===== src/rtl/apple_placer.sv =====
// apple_placer: picks a pseudo-random empty playfield cell for the next apple.
// Snapshots the field on request and scans it one cell per clock.
module apple_placer #(
    parameter int          SIZE_X    = 10,
    parameter int          SIZE_Y    = 10,
    parameter logic [15:0] LFSR_SEED = 16'hACE1,
    localparam int         N         = SIZE_X * SIZE_Y,
    localparam int         IW        = $clog2(N),
    localparam int         XW        = $clog2(SIZE_X),
    localparam int         YW        = $clog2(SIZE_Y)
) (
    input  logic           clk,
    input  logic           rst,
    input  logic           req,
    input  logic [2*N-1:0] field,
    input  logic [15:0]    empty_cells,
    output logic           busy,
    output logic           done,
    output logic           found,
    output logic [IW-1:0]  apple_idx,
    output logic [XW-1:0]  apple_x,
    output logic [YW-1:0]  apple_y
);

    localparam logic [1:0] S_IDLE = 2'd0;
    localparam logic [1:0] S_SCAN = 2'd1;
    localparam logic [1:0] S_DONE = 2'd2;

    localparam logic [IW-1:0] LAST_IDX = IW'(N - 1);
    localparam logic [XW-1:0] LAST_X   = XW'(SIZE_X - 1);

    logic [1:0]     state;
    logic [15:0]    lfsr;
    logic [15:0]    lfsr_next;
    logic [2*N-1:0] snap;
    logic [15:0]    target;
    logic [15:0]    target_next;
    logic [15:0]    cnt;
    logic [IW-1:0]  idx;
    logic [XW-1:0]  x;
    logic [YW-1:0]  y;
    logic           cell_empty;

    // Galois step: shift right, fold taps in when the outgoing bit is 1
    assign lfsr_next = lfsr[0] ? ({1'b0, lfsr[15:1]} ^ 16'hB400)
                               : {1'b0, lfsr[15:1]};

    // Scale the LFSR value into the range [0, empty_cells)
    assign target_next = 16'(({16'b0, lfsr} * {16'b0, empty_cells}) >> 16);

    // The snapshot shifts down as the scan advances, so the current cell is always in bits [1:0]
    assign cell_empty = (snap[1:0] == 2'b00);

    assign busy = (state != S_IDLE);
    assign done = (state == S_DONE);

    always_ff @(posedge clk) begin
        if (rst) begin
            state     <= S_IDLE;
            lfsr      <= LFSR_SEED;
            snap      <= '0;
            target    <= '0;
            cnt       <= '0;
            idx       <= '0;
            x         <= '0;
            y         <= '0;
            found     <= 1'b0;
            apple_idx <= '0;
            apple_x   <= '0;
            apple_y   <= '0;
        end else begin
            lfsr <= lfsr_next;
            case (state)
                S_IDLE: begin
                    if (req) begin
                        snap   <= field;
                        target <= target_next;
                        cnt    <= '0;
                        idx    <= '0;
                        x      <= '0;
                        y      <= '0;
                        if (empty_cells == 16'd0) begin
                            found <= 1'b0;
                            state <= S_DONE;
                        end else begin
                            state <= S_SCAN;
                        end
                    end
                end
                S_SCAN: begin
                    if (cell_empty && cnt == target) begin
                        apple_idx <= idx;
                        apple_x   <= x;
                        apple_y   <= y;
                        found     <= 1'b1;
                        state     <= S_DONE;
                    end else begin
                        if (cell_empty) begin
                            cnt <= cnt + 16'd1;
                        end
                        if (idx == LAST_IDX) begin
                            found <= 1'b0;
                            state <= S_DONE;
                        end else begin
                            idx  <= idx + IW'(1);
                            snap <= snap >> 2;
                            if (x == LAST_X) begin
                                x <= '0;
                                y <= y + YW'(1);
                            end else begin
                                x <= x + XW'(1);
                            end
                        end
                    end
                end
                S_DONE: begin
                    state <= S_IDLE;
                end
                default: begin
                    state <= S_IDLE;
                end
            endcase
        end
    end

endmodule


===== config.mk =====
export PLATFORM = ihp-sg13g2
export DESIGN_NAME = apple_placer
export DESIGN_NICKNAME = d
export VERILOG_FILES = /design/src/rtl/apple_placer.sv
export SDC_FILE = /design/constraint.sdc
export NUM_CORES = 1
export LEC_CHECK = 0
export BUFFER_PORTS_ARGS = -buffer_cell sg13g2_buf_2
export CAP_MARGIN = 20
export CORE_UTILIZATION = 40
export CTS_CLUSTER_DIAMETER = 200
export CTS_CLUSTER_SIZE = 4
export DETAILED_ROUTE_END_ITERATION = 7
export PLACE_DENSITY_LB_ADDON = 0.3
export SYNTH_ARGS = -nofsm -noshare
export SYNTH_HDL_FRONTEND = slang
export SYNTH_SLANG_ARGS = --single-unit

===== constraint.sdc =====
create_clock -name clk -period 5.7 [get_ports clk]
set_input_delay 0.57 -clock clk [delete_from_list [all_inputs] [get_ports clk]]
set_output_delay 0.57 -clock clk [all_outputs]
set_load 0.05 [all_outputs]

# Word level (Yosys, flattened, before mapping)

Cells that the tools add are included.

Divide/modulo/power cells: 0
$add $sub $neg: 4
Multiplexer cells: 32
Multipliers: 1
$lt $le $gt $ge: 0
Shift-type cells: 0
Reduce and logical (&&, ||, !) cells: 13
Eq/ne operators: 12
Bitwise operators: 1

Operator list:

| kind                                                            | count |
|---|---|
| 200-bit two-way mux                                             | 3 |
| 200-bit case mux with 2 select lines                            | 1 |
| 16-bit two-way mux                                              | 4 |
| 16-bit by 16-bit multiplier with 32-bit output                  | 1 |
| 16-bit case mux with 2 select lines                             | 1 |
| 4-bit two-way mux                                               | 7 |
| 7-bit two-way mux                                               | 3 |
| 16-bit by 1-bit adder with 16-bit output, second input constant | 1 |
| 16-bit == test                                                  | 1 |
| 16-bit logical NOT                                              | 1 |
| 4-bit case mux with 2 select lines                              | 2 |
| 7-bit case mux with 2 select lines                              | 1 |
| 2-bit != test, second input constant                            | 6 |
| 4-bit AND reduction                                             | 3 |
| 4-bit by 1-bit adder with 4-bit output, second input constant   | 2 |
| 2-bit two-way mux                                               | 4 |
| 7-bit by 1-bit adder with 7-bit output, second input constant   | 1 |
| 7-bit == test, second input constant                            | 1 |
| 2-bit AND reduction                                             | 3 |
| 5-bit AND reduction                                             | 1 |
| 4-bit == test, second input constant                            | 1 |
| 2-bit logical NOT                                               | 2 |
| 1-bit two-way mux                                               | 4 |
| 3-bit inverter with 4-bit output                                | 1 |
| other kinds (7)                                                 | 8 |

ROM bits: 0
Output and inout bits: 18
Bits in writable memories: 0
Bits of input ports: 219
Latch bits: 0
Register bits after elaboration: 281
Memories kept: 0
Word-level logic and storage cells: 75

# Depth between registers and ports, before layout

Word-level depth: 5
Gate-level depth with buffers: 31
Mapped depth without buffers: 25

# Worst setup path before layout

OpenSTA, ideal clock, no wires.

Path kind: input -> register
Start: input port empty_cells[11]
End: register target[13]
Data arrival time: 4,041 ps
Slack: 1,543 ps
Stages: 29
Library setup time: 117 ps
Required time: 5,583 ps
Buffers on the path: 4
Cells stage by stage: buf_4 -> buf_4 -> a22oi_1 -> o21ai_1 -> xor2_1 -> xnor2_1 -> xor2_1 -> xnor2_1 -> xor2_1 -> xnor2_1 -> mux2_1 -> nor3_1 -> and2_1 -> o21ai_1 -> a221oi_1 -> buf_1 -> nand2b_1 -> a221oi_1 -> nor4_2 -> o21ai_1 -> a21oi_2 -> buf_8 -> or2_1 -> a21o_1 -> o21ai_1 -> a21oi_2 -> mux2_1 -> nor4_1 -> a21o_1

Longest elaborated chain between the ends: 1

RTL lines:

| what                                           | RTL line | text |
|---|---|---|
| from (decl)                                    | 16       | `input logic [15:0] empty_cells,` |
| 16-bit by 16-bit multiplier with 32-bit output | 49       | `assign target_next = 16'(({16'b0, lfsr} * {16'b0, empty_cells}) >> 16);` |
| to (signal assigned)                           | 77       | `target <= target_next;` |
| to (decl)                                      | 36       | `logic [15:0] target;` |

Every way passes these cells.
A chain may end at the register's enable or synchronous reset.

# Worst setup path in the final report

Start: register lfsr[0]
End: register target[13]

Longest elaborated chain between the ends: 1

RTL lines:

| what                                           | RTL line | text |
|---|---|---|
| from (decl)                                    | 33       | `logic [15:0] lfsr;` |
| from (signal assigned)                         | 72       | `lfsr <= lfsr_next;` |
| 16-bit by 16-bit multiplier with 32-bit output | 49       |  |

Every way passes these cells.

==> flow_summary.yaml <==
setup_path:
  path_max_fanout: 8
  crit_cells: 27
  critPathKind: "reg2reg"
  r2r-start: "lfsr[0]"
  cp-end-kind: "flip-flop"
  cpLargestDelayFamily: "compound AO/OA/AOI/OAI gates"
  cp_slowest_cell: "a221oi_1"
  cp-start-kind: "flip-flop"
  critical_path.startpoint: "lfsr[0]"
  slowest_delay_ps: 280
  worst_path_most_repeated_cell: "o21ai_1"
  rr_worst_depth: 27
  crit_buf_inv: 2
  worstPathRequired_ps: 5900
  rrSetupSlack_ps: 850
  r2r-end: "target[13]"
  arrival_ps: 5040
die:
  tap_cells: 0
  coreArea_um2: 107000
  initial_core_util_pct: 40.7
  die-area_um2: 133000
  die_x_um: 365
  dieHeight_um: 365
  rows: 86
  io_pins: 237
sta:
  hold_viol_final: 0
  worst_slew_pin_slew_ps: 446
  fmax_mhz: 206
  timing.slew.headroom_pct: 82.2
  drv_slew: 0
  setup_ws_ps: 854
  fin_crit_sh_pct: 85.0
  period_minus_slack_ps: 4850
  finalSetupViolCount: 0
  rsz0062_at_grt: "false"
  drv_fanout: 1
  setup-tns-final_ps: 0
  skew_ps: 9.30
route:
  totalWireLength_mm: 91.4
  drc_errors: 0
  antenna_left: 0
  drt_first_pass_iters: 5
  wl_metal4_mm: 2.53
  wl_per_cell_um: 23.5
  vias: 22800
  viasPerCell: 5.86
  wl_metal2_mm: 47.7
  wl_metal3_mm: 41.1
  drt_iter0_drc: 1065
clock_tree:
  htreeDepth: 4
  insertion_delay_ps: 320
  cts_resized: 0
  cts.path.max_buffers: 3
  cts_made_buffers: 88
  clock-sinks: 281
  cts_root_buf: "buf_16"
  clk_pin_slew_ps: 20
  holdBufCountCts: 0
  cts_tree: "done"
  cts_setup_buffers: 0
power_and_ir_drop:
  switching_share_pct: 32.4
  powerDensity_nw_per_um2: 208
  pwr-share-seq_pct: 28.1
  intPower_w: 0.00724
  pwr-share-comb_pct: 40.9
  leakage_nw: 3730
  ir_drop_mv: 6.86
  p_switching_w: 0.00347
  clock_power_share_pct: 31.1
synth:
  synth_ff_type: "dfrbpq_1"
  synthCells: 3309
  ys_warn_count: 1
  avgSynthCellArea_um2: 13.2
  ys_seq_area_share_pct: 31.6
  synth_area_um2: 43500
  synth-seq-cells: 281
  synthDistinctLibCells: 36
final_layout:
  syn2layout_area_growth_pct: 18.2
  fillers: 6483
  num_antenna_cells: 0
  layout.nets: 4100
  drive_above_1_share_pct: 8.87
run_status:
  outcome: "finished, violations left"
  violations: "fanout limit"
worst_hold_path:
  whs_path_depth: 2
  hold_class: "reg2reg"
  min_from: "target[0]"
  hold_end: "target[0]"
placement:
  preCtsSetupSlack_ps: 716
  hpwl_mm: 73.9
  place_congestion: 0.451
  portBuffers: 236
global_routing:
  grt.overflow.total: 0
  grt_max_degree: 17
  grt_first_pass_wirelength_mm: 144
  grt_pass1_vias: 23000
  grtUsageTotal_pct: 8.76
  antenna_found_initial: 0
run:
  max_cap_violations: 0
area by class of cell:
cell class,instances,area [um^2],share of cell area [%]
Sequential cell,281,13800,26.8
Tie cell,281,2040,3.96
Clock inverter,2,12.7,0.0247
Multi-Input combinational cell,2656,26800,52.0
Inverter,58,316,0.614
Timing Repair Buffer,515,4170,8.10
Clock buffer,97,4400,8.55
Yosys cell counts (all sizes together) (84+ instances only):
library cell	instances	area share, %
o21ai	219	4.6
nor3	147	3.1
buf	313	6.2
a221oi	110	3.7
xnor2	335	11
a21oi	148	3.1
and2	94	2.0
xor2	119	4.0
nand2	388	6.5
or2	84	1.8
nor2	469	7.8
nor4	129	3.3
and3	93	2.7
dfrbpq	281	32
how the worst max path moves through the flow:
stage,to,slack (ps)
2_1_floorplan,target[13],1540
3_3_place_gp,target[13],830
3_5_place_dp,target[13],720
4_1_cts,target[13],890
5_1_grt,target[13],280
6_report,target[13],850
per-layer routing:
| metal | part of all wire [%] | track usage, % |
|---|---|---|
| Metal2 | 52 | 20.9 |
| Metal3 | 45 | 14.6 |
| Metal4 | 2.8 | 0.0727 |
| Metal5 | 0.027 | 0 |
worst min-delay path: stages, from the launching register on:
cell and delay, ps:
dfrbpq_1 180, nand2_1 40, a21oi_1 50
cell families after synthesis:
logic type,synth area share (%)
compound gates,13.7
xor+xnor,15.1
buf+inv,6.92
flops,31.6
mux,0.417
other cells,0.0167
simple gates,32.2
layout by cell type, fill, tap and decap left out, types with 59 or more instances in the layout:
cell / Yosys / layout
o21ai_1: 219 / 219
xor2_1: 119 / 119
buf_1: 248 / 279
tiehi: 1 / 281
buf_16: 1 / 97
buf_2: 34 / 236
nor3_1: 145 / 145
and2_1: 94 / 94
inv_1: 58 / 59
nor2_1: 468 / 468
a221oi_1: 110 / 110
and3_1: 93 / 93
nand2_1: 386 / 386
xnor2_1: 335 / 335
dfrbpq_1: 281 / 281
nor4_1: 127 / 127
or2_1: 84 / 84
a21oi_1: 144 / 144
nand2b_1: 62 / 62
metrics by stage:
| step | cell area, um^2 | total power (W) | hold slack [ps] | std cells | utilization [%] |
|---|---|---|---|---|---|
| final | 51500 | 0.0107 | 298 | 3890 | 48.1 |
| after global routing | 51500 | 0.0114 | 315 | 3890 | 48.1 |
| after CTS | 51500 | 0.0107 | 300 | 3890 | 48.1 |
| after detailed placement | 47000 | 0.00739 | 295 | 3791 | 44.0 |
| after global placement | 47000 | 0.00733 | 286 | 3791 | 44.0 |
| after floorplan | 45600 | 0.00668 | 273 | 3589 | - |
power by group through the flow:
stage / Combinational (W) / Clock [W] / Sequential [W]
6_report: 0.00438 / 0.00333 / 0.00301
5_1_grt: 0.00491 / 0.00346 / 0.00302
4_1_cts: 0.00438 / 0.00336 / 0.00301
3_5_place_dp: 0.00436 / 0 / 0.00302
3_3_place_gp: 0.00430 / 0 / 0.00302
2_1_floorplan: 0.00369 / 0 / 0.00300
flip-flops by register name (all words and copies together) (netlist names), 7 cells and up:
| register | count |
|---|---|
| lfsr | 16 |
| snap | 200 |
| target | 16 |
| idx | 7 |
| apple_idx | 7 |
| cnt | 16 |
Power figures use the tool's default switching activity.
